==> config.mk <==
export PLATFORM = ihp-sg13g2
export DESIGN_NAME = serial_alu_engine
export DESIGN_NICKNAME = d
export VERILOG_FILES = /design/src/rtl/serial_alu_engine.sv
export SDC_FILE = /design/constraint.sdc
export NUM_CORES = 1
export LEC_CHECK = 0
export BUFFER_PORTS_ARGS = -buffer_cell sg13g2_buf_2
export CAP_MARGIN = 20
export CORE_ASPECT_RATIO = 0.75
export CORE_MARGIN = 20
export CORE_UTILIZATION = 55
export DETAILED_ROUTE_END_ITERATION = 12
export PLACE_DENSITY = 0.81
export REMOVE_ABC_BUFFERS = 1
export SLEW_MARGIN = 10
export SYNTH_ARGS = -nofsm -noshare
export SYNTH_HDL_FRONTEND = slang
export SYNTH_SLANG_ARGS = --single-unit
==> constraint.sdc <==
create_clock -name clk -period 1.55 [get_ports clk]
set_input_delay 0.31 -clock clk [delete_from_list [all_inputs] [get_ports clk]]
set_output_delay 0.31 -clock clk [all_outputs]
set_load 0.05 [all_outputs]
==> src/rtl/serial_alu_engine.sv <==
// Bit-serial W-bit ALU: operands in over a valid/ready handshake, one bit per cycle LSB first, result out over a second handshake.
// Optional signed-overflow output is enabled by defining SERIAL_ALU_OVF_EN.
module serial_alu_engine #(
   parameter int W = 8
) (
   input  logic         clk,
   input  logic         rst_n,
   input  logic         in_valid,
   output logic         in_ready,
   input  logic [W-1:0] a,
   input  logic [W-1:0] b,
   input  logic [2:0]   oc,
   output logic         out_valid,
   input  logic         out_ready,
   output logic [W-1:0] result,
   output logic         flag,
   output logic         zero
`ifdef SERIAL_ALU_OVF_EN
   ,
   output logic         ovf
`endif
);

   // state | meaning
   // IDLE  | waiting for operands, in_ready high
   // RUN   | processing bit cnt_q, one bit per cycle
   // DONE  | result/flags held, out_valid high until taken
   typedef enum logic [1:0] {ST_IDLE, ST_RUN, ST_DONE} state_t;

   localparam int CW = (W > 1) ? $clog2(W) : 1;
   localparam logic [CW-1:0] CNT_LAST = CW'(W - 1);

   localparam logic [2:0] OC_ADD = 3'b000;
   localparam logic [2:0] OC_SUB = 3'b001;
   localparam logic [2:0] OC_MUL = 3'b010;
   localparam logic [2:0] OC_OR  = 3'b011;
   localparam logic [2:0] OC_AND = 3'b100;
   localparam logic [2:0] OC_XOR = 3'b101;

   state_t        state_q, state_d;
   logic [CW-1:0] cnt_q, cnt_d;
   logic          carry_q, carry_d;
   logic [W-1:0]  a_q, a_d, b_q, b_d;
   logic [2:0]    oc_q, oc_d;
   logic [W-1:0]  res_q, res_d;
   logic          flag_q, flag_d;
   logic          zero_q, zero_d;
   logic          ovf_q, ovf_d;

   logic          a_i, b_i, bx, sum, cout, bit_r, arith;
   logic [W-1:0]  shifted;

   always_comb begin
      state_d = state_q;
      cnt_d   = cnt_q;
      carry_d = carry_q;
      a_d     = a_q;
      b_d     = b_q;
      oc_d    = oc_q;
      res_d   = res_q;
      flag_d  = flag_q;
      zero_d  = zero_q;
      ovf_d   = ovf_q;

      a_i   = a_q[cnt_q];
      b_i   = b_q[cnt_q];
      bx    = (oc_q == OC_SUB) ? ~b_i : b_i;
      sum   = a_i ^ bx ^ carry_q;
      cout  = (a_i & bx) | (a_i & carry_q) | (bx & carry_q);
      arith = (oc_q == OC_ADD) || (oc_q == OC_SUB);

      bit_r = 1'b0;
      case (oc_q)
         OC_ADD, OC_SUB: bit_r = sum;
         OC_MUL, OC_AND: bit_r = a_i & b_i;
         OC_OR:          bit_r = a_i | b_i;
         OC_XOR:         bit_r = a_i ^ b_i;
         default:        bit_r = 1'b0;
      endcase
      shifted = {bit_r, res_q[W-1:1]};

      case (state_q)
         ST_IDLE: begin
            if (in_valid) begin
               a_d     = a;
               b_d     = b;
               oc_d    = oc;
               cnt_d   = '0;
               carry_d = (oc == OC_SUB);
               state_d = ST_RUN;
            end
         end
         ST_RUN: begin
            res_d   = shifted;
            carry_d = cout;
            cnt_d   = cnt_q + CW'(1);
            if (cnt_q == CNT_LAST) begin
               state_d = ST_DONE;
               cnt_d   = '0;
               flag_d  = (oc_q == OC_ADD) ? cout : ((oc_q == OC_SUB) ? ~cout : 1'b0);
               zero_d  = (shifted == '0);
               // signed overflow: carry into the MSB differs from carry out of it
               ovf_d   = arith ? (carry_q ^ cout) : 1'b0;
            end
         end
         ST_DONE: begin
            if (out_ready) state_d = ST_IDLE;
         end
         default: state_d = ST_IDLE;
      endcase
   end

   always_ff @(posedge clk or negedge rst_n) begin
      if (!rst_n) begin
         state_q <= ST_IDLE;
         cnt_q   <= '0;
         carry_q <= 1'b0;
         a_q     <= '0;
         b_q     <= '0;
         oc_q    <= '0;
         res_q   <= '0;
         flag_q  <= 1'b0;
         zero_q  <= 1'b0;
         ovf_q   <= 1'b0;
      end else begin
         state_q <= state_d;
         cnt_q   <= cnt_d;
         carry_q <= carry_d;
         a_q     <= a_d;
         b_q     <= b_d;
         oc_q    <= oc_d;
         res_q   <= res_d;
         flag_q  <= flag_d;
         zero_q  <= zero_d;
         ovf_q   <= ovf_d;
      end
   end

   assign in_ready  = (state_q == ST_IDLE);
   assign out_valid = (state_q == ST_DONE);
   assign result    = res_q;
   assign flag      = flag_q;
   assign zero      = zero_q;

`ifdef SERIAL_ALU_OVF_EN
   assign ovf = ovf_q;
`else
   logic unused_ovf;
   assign unused_ovf = ovf_q;
`endif

endmodule

==> ihp-sg13g2_excerpts/config.mk <==
# From ihp-sg13g2/config.mk (excerpt)
# A value set with ?= is a default, which the design's own settings replace.
export DONT_USE_CELLS += \
sg13g2_lgcp_1 \
sg13g2_sighold \
sg13g2_slgcp_1 \
sg13g2_dfrbp_2
export IO_PLACER_V ?= Metal2
export IO_PLACER_H ?= Metal3
export CORE_MARGIN ?= 17.5
export PLACE_DENSITY ?= 0.65
export MIN_ROUTING_LAYER    ?= Metal2
export MAX_ROUTING_LAYER    ?= Metal5
==> ihp-sg13g2_excerpts/tech.lef <==
# From ihp-sg13g2/lef/sg13g2_tech.lef (excerpt)
LAYER Metal1
  TYPE ROUTING ;
  DIRECTION HORIZONTAL ;
  PITCH 0.42 ;
  WIDTH 0.16 ;
END Metal1
LAYER Metal2
  TYPE ROUTING ;
  DIRECTION VERTICAL ;
  PITCH 0.48 ;
  WIDTH 0.20 ;
END Metal2
LAYER Metal3
  TYPE ROUTING ;
  DIRECTION HORIZONTAL ;
  PITCH 0.42 ;
  WIDTH 0.20 ;
END Metal3
LAYER Metal4
  TYPE ROUTING ;
  DIRECTION VERTICAL ;
  PITCH 0.48 ;
  WIDTH 0.20 ;
END Metal4
LAYER Metal5
  TYPE ROUTING ;
  DIRECTION HORIZONTAL ;
  PITCH 0.42 ;
  WIDTH 0.20 ;
END Metal5
# From ihp-sg13g2/lef/sg13g2_stdcell.lef (excerpt)
SITE CoreSite
  CLASS CORE ;
  SIZE 0.48 BY 3.78 ;
END CoreSite
==> ihp-sg13g2_excerpts/setRC.tcl <==
# From ihp-sg13g2/setRC.tcl (excerpt)
# kohm/um and pF/um, for estimates until the routed wires are extracted.
set_layer_rc -layer Metal2 -resistance 2.53519E-03 -capacitance 1.69121E-04
set_layer_rc -layer Metal3 -resistance 1.54329E-03 -capacitance 1.82832E-04
set_layer_rc -layer Metal4 -resistance 6.31424E-04 -capacitance 1.66454E-04
set_layer_rc -layer Metal5 -resistance 6.84051E-04 -capacitance 8.57431E-05
set_wire_rc -signal -resistance 2.07259E-03 -capacitance 1.73072E-04
set_wire_rc -clock -resistance 2.48603E-03 -capacitance 1.44812E-04
==> ihp-sg13g2_excerpts/cells.lib <==
/* Excerpt of the cell library that the flow read, with its values unchanged. Cells: for some kinds
   of gate, the type with the most total area after synthesis of the first run. Some cells of the
   worst setup path after synthesis of the first run are included. Delay tables are given for some
   arcs of that path. Of an arc's conditions, only those that set its delay on the path are kept.
   Further tables are examples, with their first few index points only. Other cells, attributes and
   tables are omitted. */
/* ihp-sg13g2/lib/sg13g2_stdcell_typ_1p20V_25C.lib */
library (sg13g2_stdcell_typ_1p20V_25C) {
  delay_model : table_lookup;
  capacitive_load_unit (1,pf);
  leakage_power_unit : "1pW";
  time_unit : "1ns";
  voltage_unit : "1V";
  nom_temperature : 25;
  nom_voltage : 1.2;
  operating_conditions (sg13g2_stdcell_typ_1p20V_25C) {
    process : 1;
    temperature : 25;
    voltage : 1.2;
  }
  power_lut_template (POWER_7x7ds1) {
    variable_1 : input_transition_time;
    variable_2 : total_output_net_capacitance;
  }
  lu_table_template (TIMING_DELAY_7x7ds1) {
    variable_1 : input_net_transition;
    variable_2 : total_output_net_capacitance;
  }
  power_lut_template (passive_POWER_7x1ds1) {
    variable_1 : input_transition_time;
  }
  cell (sg13g2_dfrbpq_1) {
    area : 48.9888;
    cell_leakage_power : 510.516;
    pin (Q) {
      direction : "output";
      function : "IQ";
      timing () {
        related_pin : "CLK";
        timing_sense : non_unate;
        timing_type : rising_edge;
        cell_fall (TIMING_DELAY_7x7ds1) {
          index_1 ("0.0186, 0.0966, 0.174, 0.3294, 0.6408, 1.263, 2.5074");
          index_2 ("0.001, 0.0234, 0.039, 0.0648, 0.108, 0.18, 0.3");
          values ( \
            "0.154285, 0.209118, 0.243731, 0.300859, 0.396453, 0.555453, 0.820278", \
            "0.191894, 0.246853, 0.281603, 0.338701, 0.434144, 0.593605, 0.857955", \
            "0.217177, 0.272107, 0.306819, 0.363899, 0.459339, 0.618299, 0.883161", \
            "0.253708, 0.308658, 0.343414, 0.400468, 0.495945, 0.654813, 0.919667", \
            "0.304544, 0.359502, 0.394272, 0.451322, 0.546755, 0.705678, 0.97054", \
            "0.373717, 0.428682, 0.463415, 0.520528, 0.615938, 0.774976, 1.03977", \
            "0.460282, 0.51517, 0.549932, 0.607023, 0.702482, 0.861511, 1.12629" \
          );
        }
      }
    }
    pin (CLK) {
      direction : "input";
      capacitance : 0.00276968;
      internal_power () {
        rise_power (passive_POWER_7x1ds1) {
          index_1 ("0.0186, 0.0966, 0.174");
          values ( \
            "0.0110468, 0.0106605, 0.0106869" \
          );
        }
      }
    }
    pin (D) {
      direction : "input";
      capacitance : 0.00141962;
    }
    pin (RESET_B) {
      direction : "input";
      capacitance : 0.00508666;
    }
    ff (IQ,IQN) {
      clear : "RESET_B'";
      clocked_on : "CLK";
      next_state : "D";
    }
  }
  cell (sg13g2_mux2_1) {
    area : 18.144;
    cell_leakage_power : 246.339;
    pin (X) {
      direction : "output";
      function : "(!S*A0)+(S*A1)";
      timing () {
        related_pin : "S";
        timing_sense : negative_unate;
        timing_type : combinational;
        when : "(A0 * !A1)";
        cell_rise (TIMING_DELAY_7x7ds1) {
          index_1 ("0.0186, 0.0966, 0.174, 0.3294, 0.6408, 1.263, 2.5074");
          index_2 ("0.001, 0.0234, 0.039, 0.0648, 0.108, 0.18, 0.3");
          values ( \
            "0.115562, 0.184804, 0.228487, 0.300162, 0.420002, 0.619189, 0.950864", \
            "0.148863, 0.218209, 0.261906, 0.333675, 0.453421, 0.652689, 0.984593", \
            "0.169573, 0.238893, 0.282511, 0.354227, 0.473924, 0.673092, 1.00505", \
            "0.198968, 0.268352, 0.312032, 0.383808, 0.503451, 0.702602, 1.03451", \
            "0.239616, 0.309238, 0.352924, 0.424786, 0.544443, 0.743686, 1.07545", \
            "0.291374, 0.361519, 0.405289, 0.477068, 0.596893, 0.796155, 1.12786", \
            "0.354329, 0.426147, 0.46997, 0.541779, 0.661602, 0.861093, 1.19323" \
          );
        }
      }
      internal_power () {
        related_pin : "S";
        rise_power (POWER_7x7ds1) {
          index_1 ("0.0186, 0.0966");
          index_2 ("0.001, 0.0234, 0.039");
          values ( \
            "0.00907677, 0.00945737, 0.00948487", \
            "0.00898543, 0.00934673, 0.00940513" \
          );
        }
      }
    }
    pin (A0) {
      direction : "input";
      capacitance : 0.00278055;
    }
    pin (A1) {
      direction : "input";
      capacitance : 0.00288461;
    }
    pin (S) {
      direction : "input";
      capacitance : 0.00505031;
    }
  }
  cell (sg13g2_nand2_1) {
    area : 7.2576;
    cell_leakage_power : 81.2456;
    pin (Y) {
      direction : "output";
      function : "!(A*B)";
    }
    pin (A) {
      direction : "input";
      capacitance : 0.00288593;
    }
    pin (B) {
      direction : "input";
      capacitance : 0.00297812;
    }
  }
  cell (sg13g2_nor2_1) {
    area : 7.2576;
    pin (Y) {
      direction : "output";
      function : "!(A+B)";
      timing () {
        related_pin : "A";
        timing_sense : negative_unate;
        timing_type : combinational;
        cell_rise (TIMING_DELAY_7x7ds1) {
          index_1 ("0.0186, 0.0966, 0.174, 0.3294, 0.6408, 1.263, 2.5074");
          index_2 ("0.001, 0.0234, 0.039, 0.0648, 0.108, 0.18, 0.3");
          values ( \
            "0.0419479, 0.172917, 0.262696, 0.410879, 0.65908, 1.07259, 1.76256", \
            "0.0656106, 0.20404, 0.294121, 0.442904, 0.691418, 1.10509, 1.79543", \
            "0.078468, 0.231196, 0.322426, 0.471306, 0.720053, 1.13415, 1.82326", \
            "0.0942048, 0.278964, 0.376611, 0.528871, 0.778382, 1.19248, 1.88214", \
            "0.113173, 0.354733, 0.468592, 0.635964, 0.89528, 1.31255, 2.0027", \
            "0.138483, 0.462657, 0.607311, 0.806095, 1.09842, 1.54006, 2.23976", \
            "0.171975, 0.607649, 0.801928, 1.06065, 1.41535, 1.92632, 2.68189" \
          );
        }
      }
    }
    pin (A) {
      direction : "input";
      capacitance : 0.00304068;
    }
    pin (B) {
      direction : "input";
      capacitance : 0.00291906;
    }
  }
  cell (sg13g2_o21ai_1) {
    area : 9.072;
    cell_leakage_power : 126.64;
    pin (Y) {
      direction : "output";
      function : "!((A1+A2)*B1)";
    }
    pin (A1) {
      direction : "input";
      capacitance : 0.00337155;
    }
    pin (A2) {
      direction : "input";
      capacitance : 0.0033406;
    }
    pin (B1) {
      direction : "input";
      capacitance : 0.00320963;
    }
  }
}
## Word-level counts from Yosys, hierarchy flattened

Index checks and enable logic that the tools add are counted.

- Bits in latches: 0
- Register bits after elaboration: 35
- Memory bits (writable): 0
- Memories: 0
- Bits in read-only memories: 0
- Bits of input ports: 23
- Word-level logic and storage cells: 62

- Reduce and logical (&&, ||, !) cells: 10
- Multiply operators: 0
- Equal/unequal tests: 12
- Bitwise operators: 12
- Shift operators: 0
- Add/sub/neg operators: 1
- $lt $le $gt $ge: 1
- Muxes and demuxes: 17
- Divide/modulo/power cells: 0

Operators with widths:

| operator | number |
|---|---|
| equality test 3 bit (second input constant) | 3 |
| zero test 8 bit | 1 |
| binary-select mux 1 bit (select 3 bit) | 2 |
| equality test 3 x 1 -> 1 bit (second input constant) | 2 |
| equality test 3 x 2 -> 1 bit (second input constant) | 2 |
| two-way mux 1 bit | 6 |
| two-way mux 2 bit | 3 |
| two-way mux 3 bit | 2 |
| case mux 2 bit (3 select lines) | 1 |
| case mux 3 bit (2 select lines) | 1 |
| AND reduction 2 bit | 3 |
| AND 1 bit | 4 |
| < comparator 3 x 4 -> 1 bit (second input constant) | 1 |
| inequality test 2 bit (second input constant) | 2 |
| case mux 1 bit (4 select lines) | 1 |
| OR reduction 2 bit | 2 |
| adder 3 x 1 -> 3 bit (second input constant) | 1 |
| zero test 3 bit | 1 |
| OR 1 bit | 3 |
| AND reduction 3 bit | 1 |
| bitwise XOR 1 bit | 3 |
| equality test 2 x 1 -> 1 bit (second input constant) | 1 |
| equality test 2 bit (second input constant) | 1 |
| zero test 2 bit | 1 |
| 4 further kinds | 5 |

## Depth between registers and ports, before layout

Gate-level depths: netlist of the first run.

- Word-level depth: 10
- Gate-level depth with buffers: 8
- Depth with buffers taken out: 7

## Worst setup path before layout of the first run

Ideal clock, no wire load.

- Kind: reg-to-reg
- From: reg state_q[0]
- To: reg oc_q[2]
- Arrival time: 1.264 ns
- Setup slack: 0.167 ns
- Stages on the path, launching flop included: 7
- Library setup time: 0.119 ns
- Cells stage by stage: dfrbpq_1 > buf_1 > nor2_1 > nand2_1 > buf_2 > buf_1 > mux2_1

- Longest elaborated chain between the ends: 2

RTL lines:

| item | line | text |
|---|---|---|
| start: declaration | 40 | `state_t state_q, state_d;` |
| start signal: assignment | 126 | `state_q <= state_d;` |
| zero test 2 bit | -- |  |
| net in_ready | 9 | `output logic in_ready,` |
| AND reduction 2 bit (no line) | -- |  |
| end signal: assignment | 120 | `oc_q <= '0;` |
| end signal: assignment | 131 | `oc_q <= oc_d;` |
| end: declaration | 44 | `logic [2:0] oc_q, oc_d;` |

The timed path passes the listed nets, and every way through them passes these cells.
A chain may end at the register's enable or synchronous reset.

## Worst setup path in the final report of the first run

- From: reg cnt_q[1]
- To: reg res_q[7], in the netlist result[7]

- Longest elaborated chain between the ends: 7
- Elaborated cells between the ends (all ways): 12
- Classes of those cells: mux: 6; bitwise: 6

RTL lines:

| item | line | text |
|---|---|---|
| start: declaration | 41 | `logic [CW-1:0] cnt_q, cnt_d;` |
| start signal: assignment | 127 | `cnt_q <= cnt_d;` |
| binary-select mux 1 bit (select 3 bit) | 66 | `b_i = b_q[cnt_q];` |
| two-way mux 1 bit (implied by the code) | 66 |  |
| NOT 1 bit | 67 | `bx = (oc_q == OC_SUB) ? ~b_i : b_i;` |
| two-way mux 1 bit | 67 |  |
| bitwise XOR 1 bit (2 in series) | 68 | `sum = a_i ^ bx ^ carry_q;` |
| case mux 1 bit (4 select lines) (*) | 73 | `case (oc_q)` |
| end signal: assignment | 132 | `res_q <= res_d;` |
| end: declaration | 45 | `logic [W-1:0] res_q, res_d;` |

Every way passes the cells marked *; elsewhere a longest branch is shown, timed or not. The select of a mux whose other input is x is not followed.

## Cells and area after synthesis of the first run, for the excerpt's cell types

Instances and area:

| cell type | number | total area (µm²) |
|---|---|---|
| dfrbpq_1 | 35 | 1,714.6 |
| mux2_1 | 27 | 489.9 |
| nand2_1 | 9 | 65.3 |
| o21ai_1 | 6 | 54.4 |
| nor2_1 | 6 | 43.5 |
| other types (22) | 51 | 693.0 |
| all cells | 134 | 3,060.8 |

## Worst setup path after synthesis of the first run, arc by arc

Ideal clock, no wire load.

- Kind: reg-to-reg
- Launch clock arrival: 0.0000 ns

Arcs:

| cell type | arc | transitions | input transition (ns) | load capacitance (pF) | arc delay (ns) | arrival at the output (ns) |
|---|---|---|---|---|---|---|
| dfrbpq_1 | CLK->Q | rise->fall | 0.0000 | 0.0022 | 0.1483 | 0.1483 |
| buf_1 | A->X | fall->fall | 0.0180 | 0.0266 | 0.1148 | 0.2631 |
| nor2_1 | A->Y | fall->rise | 0.0893 | 0.0531 | 0.3724 | 0.6355 |
| nand2_1 | B->Y | rise->fall | 0.4458 | 0.0026 | 0.1138 | 0.7494 |
| buf_2 | A->X | fall->fall | 0.0779 | 0.0473 | 0.1517 | 0.9010 |
| buf_1 | A->X | fall->fall | 0.0831 | 0.0500 | 0.1957 | 1.0968 |
| mux2_1 | S->X | fall->rise | 0.1597 | 0.0014 | 0.1670 | 1.2638 |

- Arrival time: 1.2638 ns
- Data required time: 1.4312 ns
- Setup slack: 0.1675 ns

==> flow_summary.json, run 1 <==
{
  "synthToLayoutAreaGrowth_pct": 14.5,
  "final_cell_count_no_fill": 187,
  "period_minus_slack_ns": 1.43,
  "maxClockFrequency_ghz": 0.697,
  "post_cts.resized_instances": 0,
  "max-vdd-ir-drop_uv": 5820,
  "timing.final.max_slew_violations": 0,
  "simple_logic_cell_fraction_of_the_synthesized_area_pct": 10.3,
  "hold_viol_final": 0,
  "critical_path_peak_fanout": 7,
  "worstSetupStartpointType": "flop",
  "worstSetupPathType": "flop to flop",
  "synth_top_flop_cell": "dfrbpq_1",
  "placeableCoreArea_mm2": 0.00520,
  "synthesis.area_mm2": 0.00306,
  "cts_inserted_buffers": 9,
  "cts.repair_timing.setup_buffer_count": 0,
  "worst_case_clock_buffer_depth": 2,
  "yosys.area_share.xor_xnor_pct": 1.42,
  "setup_violations": 0,
  "fillerInstances": 234,
  "gp_routability_congestion": 0.521,
  "ratio_of_routed_vias_to_standard_cells": 6.15,
  "detail_route.wirelength.metal2_um": 2810,
  "post_synth_mux_area_share_pct": 22.9,
  "grt_first_pass_wirelength_um": 8150,
  "global_route.usage.total_pct": 5.67,
  "numClockSinks": 35,
  "pwr_density_cell_mw_per_mm2": 1120,
  "fp.dieW_um": 126,
  "timing.final.crit_share_pct": 92.5,
  "postSynthRegisterBits": 35,
  "avgSynthCellArea_um2": 22.8,
  "cp.arrival_ns": 1.54,
  "dr.first_iter.drc_count": 81,
  "final.setup.tns_ns": 0,
  "design.die.area_mm2": 0.0132,
  "global_route.usage.metal3_pct": 8.41,
  "end_kind": "flop",
  "clock-skew-final_ns": 0.00475,
  "globalRoutemetal2Util_pct": 15.2,
  "root_buffer_master": "buf_4",
  "cts_tree": "built",
  "clkLatencyLatePin_ns": 0.22,
  "groute.layer.metal4.usage_pct": 0,
  "metal4RoutedLength_um": 110,
  "dp_hpwl_um": 4020,
  "hold_buffer_count_at_cts": 0,
  "drive_above_1_share_pct": 25.1,
  "gr-max-usage-layer": "Metal2",
  "antenna_cells_inserted": 0,
  "cts.htree.levels": 3,
  "drtAntennaViolNets": 0,
  "leakage_nw": 130,
  "dpl.cell_count": 173,
  "final_cell_mix": "35 x dfrbpq_1, 34 x buf_2, 27 x mux2_1",
  "drt_pass1_iterations": 4,
  "compound_gate_fraction_of_synth_area_pct": 4.44,
  "grt_max_degree": 9,
  "routedWlPerCell_um": 26.5,
  "final_nets": 207,
  "maxCapViolCount": 0,
  "synth_seq_area_share_pct": 56.0,
  "grt.overflow.total": 0,
  "worst_pin_slew_ns": 0.303,
  "total_number_of_vias": 1150,
  "clk_pin_slew_worst_paths_ns": 0.04,
  "holdCritPathClass": "primary input to flop",
  "synthesis_warning_total": 1,
  "status": "finished, final reports clean",
  "metal3WireLength_um": 2040,
  "placement_rows": 16,
  "synth_comb_area_leader": "multiplexers",
  "fanout_violations": 0,
  "ys_types": 27,
  "layout_commonest_cell": "dfrbpq_1",
  "netlist_instances": 134,
  "grt_setup_unrepaired": "false",
  "route.detailed.drc": 0,
  "route.final.wire_length_um": 4960,
  "max-slew-margin-rel_pct": 87.9,
  "floorplan.tapcells": 0,
  "io_buffer_count": 34,
  "die_y_um": 105,
  "io_pins": 35,
  "critical_path_required_ns": 1.65,
  "via_count_of_the_first_global_routing_pass": 1269,
  "grt_antenna_before_repair": 0,
  "effective_utilization_at_floorplan_pct": 58.9
}
-- report_power, final --
part           total [W]  switching (W)  internal (W)
logic            0.00142       0.000690      0.000726
registers        0.00207       0.000242       0.00183
clock network   0.000424       0.000202      0.000222
-- stage by stage --
step	instance area [µm²]	util, %	hold WS, ns	worst slack (ns)	power (W)
floorplan	2950	-	0.296	0.00379	0.00315
global placement	3350	64.4	0.275	0.193	0.00344
detailed placement	3350	64.4	0.277	0.134	0.00351
CTS	3500	67.4	0.274	0.124	0.00394
global route	3500	67.4	0.264	0.0286	0.00413
finish	3500	67.4	0.280	0.116	0.00391
-- state kept, by name, indices dropped and copies added, names as in the netlist --
register,cells
a_q,8
b_q,8
result,8
cnt_q,3
oc_q,3
state_q,2
carry_q,1
flag,1
zero,1
-- cell type report --
class	instances	area (µm²)	area share [%]
Inverter	7	38.1	1.09
Multi-Input combinational cell	85	1200	34.2
Clock inverter	5	27.2	0.777
Timing Repair Buffer	46	396	11.3
Sequential cell	35	1710	48.9
Clock buffer	9	131	3.73
-- worst paths after layout --
check | from | to | slack [ns] | depth (start not counted)
setup / recovery | cnt_q[1] | result[7] | 0.12 | 7
hold / removal | a[0] | a_q[0] | 0.28 | 2
setup reg to reg | cnt_q[1] | result[7] | 0.12 | 7
hold reg to reg | zero | zero | 0.28 | 2
max in group asynchronous | rst_n | cnt_q[0] | 0.87 | 3
min in group asynchronous | rst_n | result[1] | 0.31 | 1
-- per-layer routing --
metal / share of wire (%) / vias to the layer above
Metal5: 0 / -
Metal4: 2.2 / 0
Metal3: 41 / 24
Metal2: 57 / 506
Metal1: - / 620
-- cells in the mapped netlist, types with 2 or more instances --
cell      count  area share [%]
nor2b_1       3            0.89
nor4_1        3             1.1
nor2_1        6             1.4
mux2_2        3             2.0
buf_2         3            0.89
inv_1         7             1.2
nand2_1       9             2.1
mux4_1        4             5.0
buf_1         2            0.47
a22oi_1       3             1.1
nand4_1       4             1.4
nand3_1       2            0.59
xnor2_1       2            0.95
a21o_1        2            0.83
mux2_1       27              16
dfrbpq_1     35              56
nor3_1        4             1.2
o21ai_1       6             1.8
-- critical path, cell delays in order (launching register included) --
cell and delay [ns]:
dfrbpq_1 0.29, mux4_1 0.28, mux2_2 0.18, xor2_1 0.13
or3_1 0.15, nand4_1 0.05, nand3_1 0.10, mux2_1 0.14
-- cells by family (layout without fill, tap and decap cells) --
group	Yosys count	in the layout
DFF	35	35
and+or+nand+nor	35	35
buffers and inverters	14	67
xor gates and xnor gates	3	3
AOI/OAI and AO/OA	13	13
muxes	34	34
Power figures use the tool's default switching activity.
==> run 2, diff against run 1 <==
--- a/config.mk
+++ b/config.mk
@@ -5,6 +5,7 @@
 export SDC_FILE = /design/constraint.sdc
 export NUM_CORES = 1
 export LEC_CHECK = 0
+export ABC_AREA = 1
 export BUFFER_PORTS_ARGS = -buffer_cell sg13g2_buf_2
 export CAP_MARGIN = 20
 export CORE_ASPECT_RATIO = 0.75
==> flow_summary.json, run 2 <==
{
  "status": "finished, final reports clean",
  "maxClockFrequency_ghz": 0.745,
  "leakage_nw": 124,
  "antenna_cells_inserted": 0,
  "clkLatencyLatePin_ns": 0.23,
  "placement_rows": 16,
  "avgSynthCellArea_um2": 17.1,
  "hold_viol_final": 0,
  "synth_top_flop_cell": "dfrbpq_1",
  "io_buffer_count": 34,
  "io_pins": 35,
  "pwr_density_cell_mw_per_mm2": 1060,
  "critical_path_required_ns": 1.66,
  "clock-skew-final_ns": 0.00508,
  "dr.first_iter.drc_count": 76,
  "grt_max_degree": 9,
  "synthToLayoutAreaGrowth_pct": 14.9,
  "effective_utilization_at_floorplan_pct": 60.0,
  "dp_hpwl_um": 4530,
  "routedWlPerCell_um": 23.6,
  "dpl_worst_slack_ns": 0.187,
  "gp_routability_congestion": 0.509,
  "floorplan.tapcells": 0,
  "drtAntennaViolNets": 0,
  "cts.htree.levels": 3,
  "route.detailed.drc": 0,
  "synth_seq_area_share_pct": 54.1,
  "global_route.usage.metal3_pct": 10.0,
  "fp.dieW_um": 128,
  "hp-start": "b[7]",
  "placement.cell_area_mm2": 0.00348,
  "p_total_w": 0.00387,
  "worst_r2r_startpoint": "cnt_q[0]",
  "final_cell_count_no_fill": 241,
  "timing.final.max_slew_violations": 0,
  "netlist_instances": 185,
  "design_area_mm2": 0.00364,
  "cts_tree": "built",
  "grt_setup_unrepaired": "false",
  "global_route.usage.total_pct": 6.27,
  "ys_top_cells_by_count": "35 x dfrbpq_1, 23 x nand2_1, 20 x inv_1",
  "fanout_violations": 0,
  "clk_pin_slew_worst_paths_ns": 0.04,
  "total_number_of_vias": 1414,
  "holdCritPathClass": "primary input to flop",
  "drive_above_1_share_pct": 25.7,
  "synthesis.area_mm2": 0.00317,
  "final_nets": 261,
  "design.die.area_mm2": 0.0135,
  "globalRoutemetal2Util_pct": 15.7,
  "postSynthRegisterBits": 35,
  "worstRegToRegCells": 13,
  "critical_path_peak_fanout": 6,
  "worst_pin_slew_ns": 0.261,
  "finalWorstSetupSlack_ns": 0.208,
  "synthTopCellsByArea": "dfrbpq_1 54%, mux2_1 9.2%, nand2_1 5.3%",
  "period_minus_slack_ns": 1.34,
  "cts_inserted_buffers": 9,
  "netlist.area_leader.share_pct": 54.1,
  "netlist.top_cell.by_area": "dfrbpq_1",
  "setup_violations": 0,
  "holdPathStages": 3,
  "die_y_um": 106,
  "worstSetupStartpointType": "flop",
  "maxCapViolCount": 0,
  "synthesis_warning_total": 1,
  "root_buffer_master": "buf_4",
  "end_kind": "flop",
  "via_count_of_the_first_global_routing_pass": 1504,
  "max-vdd-ir-drop_uv": 7240,
  "worstSetupPathType": "flop to flop",
  "timing.final.crit_share_pct": 86.6,
  "groute.layer.metal4.usage_pct": 0.107,
  "ratio_of_routed_vias_to_standard_cells": 5.87,
  "final_layout_worst_hold_slack_ns": 0.266,
  "drt_pass1_iterations": 4,
  "grt.overflow.total": 0,
  "route.final.wire_length_um": 5680,
  "post-synth-top-count-cell": "dfrbpq_1",
  "final_cell_mix": "34 x dfrbpq_1, 34 x buf_2, 25 x inv_1",
  "startpoint": "cnt_q[0]",
  "worst_case_clock_buffer_depth": 2,
  "placeableCoreArea_mm2": 0.00528,
  "grt_first_pass_wirelength_um": 9060,
  "hold_buffer_count_at_cts": 0,
  "cp.arrival_ns": 1.45,
  "gr-max-usage-layer": "Metal2",
  "max-slew-margin-rel_pct": 89.6,
  "ys_types": 23,
  "grt_antenna_before_repair": 0,
  "numClockSinks": 35,
  "dpl.cell_count": 227
}
[run 2: cell count changes in the layout (fill, tap and decap cells not counted), moves of 3 or more]
| cell | before | now |
|---|---|---|
| o21ai_1 | 6 | 10 |
| mux2_2 | 3 | 0 |
| nor2_1 | 6 | 18 |
| mux4_1 | 4 | 0 |
| nand2b_1 | 1 | 5 |
| nand2_2 | 0 | 10 |
| nor2_2 | 0 | 4 |
| inv_1 | 12 | 25 |
| nand2_1 | 9 | 23 |
| nand3_1 | 2 | 13 |
| a21oi_1 | 1 | 7 |
| mux2_1 | 27 | 16 |
[run 2: routing by layer]
metal | share of wire (%) | wire (µm)
Metal2 | 53 | 2990
Metal4 | 1.7 | 97
Metal3 | 46 | 2590
Metal5 | 0 | 0
[run 2: worst max-delay path: stages (launching register included)]
cell	delay (ns)
dfrbpq_2	0.24
inv_8	0.04
buf_1	0.12
nand3_1	0.09
nor2b_1	0.09
nand2_1	0.05
nand2_2	0.09
nand2b_2	0.05
nand3_1	0.12
nand2_1	0.08
nand2_1	0.08
nand2_1	0.05
nand4_1	0.09
nand2_1	0.05
[run 2: worst paths after layout]
kind / endpoint / slack, ns
worst max-delay path: flag / 0.21
worst min-delay path: b_q[7] / 0.27
worst max register to register: flag / 0.21
worst min register to register: zero / 0.30
max in group asynchronous: a_q[1] / 0.84
min in group asynchronous: result[7] / 0.31
[run 2: logic make-up (layout without fill, tap and decap cells)]
family	count (synthesis)	in the layout	synth area share, %
multiplexers	16	16	9.15
AND/OR/NAND/NOR	87	87	23.9
buffers and inverters	28	84	7.32
flip-flops	35	35	54.1
AO/OA/AOI/OAI	19	19	5.55
[run 2: layout make-up]
class                   count  area [µm²]
inverters                  23         142
clock buffers               9         131
flip-flops and latches     35        1720
fillers                   257        1640
repair buffers             47         403
clock inverters             5        27.2
multi-input cells         122        1220
[run 2: power breakdown]
group          switching (W)  internal [W]
combinational       0.000860      0.000561
sequential          0.000201       0.00180
clock               0.000218      0.000222
total                0.00128       0.00259
[run 2: through the flow]
step	utilization (%)	TNS (ns)
2_1_floorplan	-	-0.409
3_5_place_dp	65.9	0
6_report	69.0	0
3_3_place_gp	65.9	0
5_1_grt	69.0	0
4_1_cts	68.9	0
[run 2: timing repair]
item / 4_1_cts / 5_1_grt
resized for setup: 0 / 1
setup buffers: 0 / 0
endpoints found under the setup margin: 0 / 3
==> run 3, diff against run 2 <==
--- a/config.mk
+++ b/config.mk
@@ -6,7 +6,7 @@
 export NUM_CORES = 1
 export LEC_CHECK = 0
 export ABC_AREA = 1
-export BUFFER_PORTS_ARGS = -buffer_cell sg13g2_buf_2
+export BUFFER_PORTS_ARGS = -buffer_cell sg13g2_buf_1
 export CAP_MARGIN = 20
 export CORE_ASPECT_RATIO = 0.75
 export CORE_MARGIN = 20
==> flow_summary.json, run 3 (same netlist as run 2, synthesis figures left out) <==
{
  "final_nets": 260,
  "floorplan.tapcells": 0,
  "timing.critical_path.max_delay_family": "simple AND/OR/NAND/NOR gates",
  "design.die.area_mm2": 0.0135,
  "power.switching_w": 0.00124,
  "antenna_cells_inserted": 0,
  "worst_case_clock_buffer_depth": 2,
  "route.final.wire_length_um": 5260,
  "io_buffer_count": 34,
  "drt_pass1_iterations": 4,
  "post_cts.resized_instances": 0,
  "dr.first_iter.drc_count": 60,
  "cts.htree.levels": 3,
  "setup_violations": 0,
  "placement_rows": 16,
  "global_route.usage.total_pct": 5.91,
  "grt_setup_unrepaired": "false",
  "grt_antenna_before_repair": 0,
  "worstPathCellList": "buf_1 -> nand3_1 -> nor2b_1 -> nand2_1 -> nand2_2 -> nand2b_2 -> nand3_1 -> nand2_1 -> nand2_1 -> nand2_1 -> nand4_1 -> nand2_1",
  "final_core_utilization_pct": 67.7,
  "io_pins": 35,
  "metal4RoutedLength_um": 152,
  "placement.cell_area_mm2": 0.00342,
  "dpl.cell_count": 226,
  "final_cell_mix": "44 x buf_1, 34 x dfrbpq_1, 25 x inv_1",
  "ratio_of_routed_vias_to_standard_cells": 5.66,
  "drtAntennaViolNets": 0,
  "cts_tree": "built",
  "cp_slowest_stage_delay_ns": 0.25,
  "dp_hpwl_um": 4240,
  "synthToLayoutAreaGrowth_pct": 12.8,
  "fp.dieW_um": 128,
  "clock-skew-final_ns": 0.00531,
  "max-slew-margin-rel_pct": 88.0,
  "hold_buffer_count_at_cts": 0,
  "multi_input_comb_area_mm2": 0.00122,
  "fanout_violations": 0,
  "worstSetupPathType": "flop to flop",
  "die_y_um": 106,
  "ff_latch_area_mm2": 0.00172,
  "layout_commonest_cell": "buf_1",
  "power.share.sequential_pct": 52.4,
  "pwr_density_cell_mw_per_mm2": 1060,
  "grt.overflow.total": 0,
  "cts_inserted_buffers": 9,
  "critical_path_required_ns": 1.64,
  "via_count_of_the_first_global_routing_pass": 1422,
  "cp.arrival_ns": 1.45,
  "switching_part_of_the_total_pct": 32.6,
  "critical-path-top-cell-by-count": "nand2_1",
  "status": "finished, final reports clean",
  "timing.final.max_slew_violations": 0,
  "comb_power_share_pct": 36.5,
  "power_report.internal_total_w": 0.00256,
  "timing.final.crit_share_pct": 87.9,
  "maxCapViolCount": 0,
  "leakage_nw": 124,
  "max-vdd-ir-drop_uv": 6570,
  "maxClockFrequency_ghz": 0.734,
  "gp_routability_congestion": 0.510,
  "total_number_of_vias": 1359,
  "timing.critical_path.slowest_stage_cell": "dfrbpq_1",
  "timing.critical_path.buf_inv": 1,
  "root_buffer_master": "buf_4",
  "hold_viol_final": 0,
  "fillerInstances": 271,
  "cts.repair_timing.setup_buffer_count": 0,
  "design_area_mm2": 0.00358,
  "worst_pin_slew_ns": 0.300,
  "period_minus_slack_ns": 1.36,
  "final_cell_count_no_fill": 240,
  "clk_pin_slew_worst_paths_ns": 0.04,
  "placeableCoreArea_mm2": 0.00528,
  "numClockSinks": 35,
  "end_kind": "flop",
  "drive_above_1_share_pct": 12.5,
  "holdCritPathClass": "primary input to flop",
  "critical_path_peak_fanout": 6,
  "metal3WireLength_um": 2500,
  "detail_route.wirelength.metal2_um": 2610,
  "routedWlPerCell_um": 21.9,
  "clkPwrFrac_pct": 11.1,
  "grt_first_pass_wirelength_um": 8680,
  "worstSetupStartpointType": "flop",
  "grt_max_degree": 9,
  "effective_utilization_at_floorplan_pct": 60.0,
  "clkLatencyLatePin_ns": 0.21,
  "route.detailed.drc": 0
}
==> run 3: worst min-delay path, delay by kind of cell <==
| kind | cells | cell delay (ns) |
|---|---|---|
| compound gates | 1 | 0.03 |
| buf+inv | 1 | 0.05 |
| simple gates | 1 | 0.06 |
==> run 3: power by group through the flow <==
| stage | clock network (W) | registers [W] | logic [W] |
|---|---|---|---|
| after floorplan | 0 | 0.00212 | 0.000922 |
| after global placement | 0 | 0.00200 | 0.00133 |
| after detailed placement | 0 | 0.00200 | 0.00139 |
| after CTS | 0.000434 | 0.00199 | 0.00139 |
| after global routing | 0.000472 | 0.00203 | 0.00154 |
| final | 0.000423 | 0.00199 | 0.00138 |
==> run 3: layer usage <==
metal | share of wire (%) | global-route usage, % | up-vias
Metal1 | - | - | 742
Metal2 | 50 | 14.2 | 585
Metal3 | 47 | 9.97 | 32
Metal4 | 2.9 | 0 | 0
Metal5 | 0 | 0 | -
==> run 3: path summary, 6_finish.rpt <==
kind / from / to / slack, ns / cells past startpoint
max: cnt_q[1] / flag / 0.19 / 12
min: a[7] / a_q[7] / 0.27 / 3
max reg2reg: cnt_q[1] / flag / 0.19 / 12
min reg2reg: flag / flag / 0.30 / 2
max in group asynchronous: rst_n / a_q[3] / 0.77 / 3
min in group asynchronous: rst_n / zero / 0.42 / 1
==> run 3: area by class of cell <==
class                   instances  share of cell area (%)
flip-flops and latches         35                    48.0
clock buffers                   9                    3.65
clock inverters                 5                   0.761
multi-input cells             122                    34.2
inverters                      23                    3.96
repair buffers                 46                    9.43
==> run 3: metrics by stage <==
stage	setup TNS, ns	setup WS, ns	hold slack (ns)	power [W]
3_3_place_gp	0	0.191	0.285	0.00333
3_5_place_dp	0	0.145	0.289	0.00338
2_1_floorplan	-0.409	-0.0270	0.269	0.00304
6_report	0	0.187	0.271	0.00380
5_1_grt	0	0.0290	0.246	0.00405
4_1_cts	0	0.125	0.259	0.00381
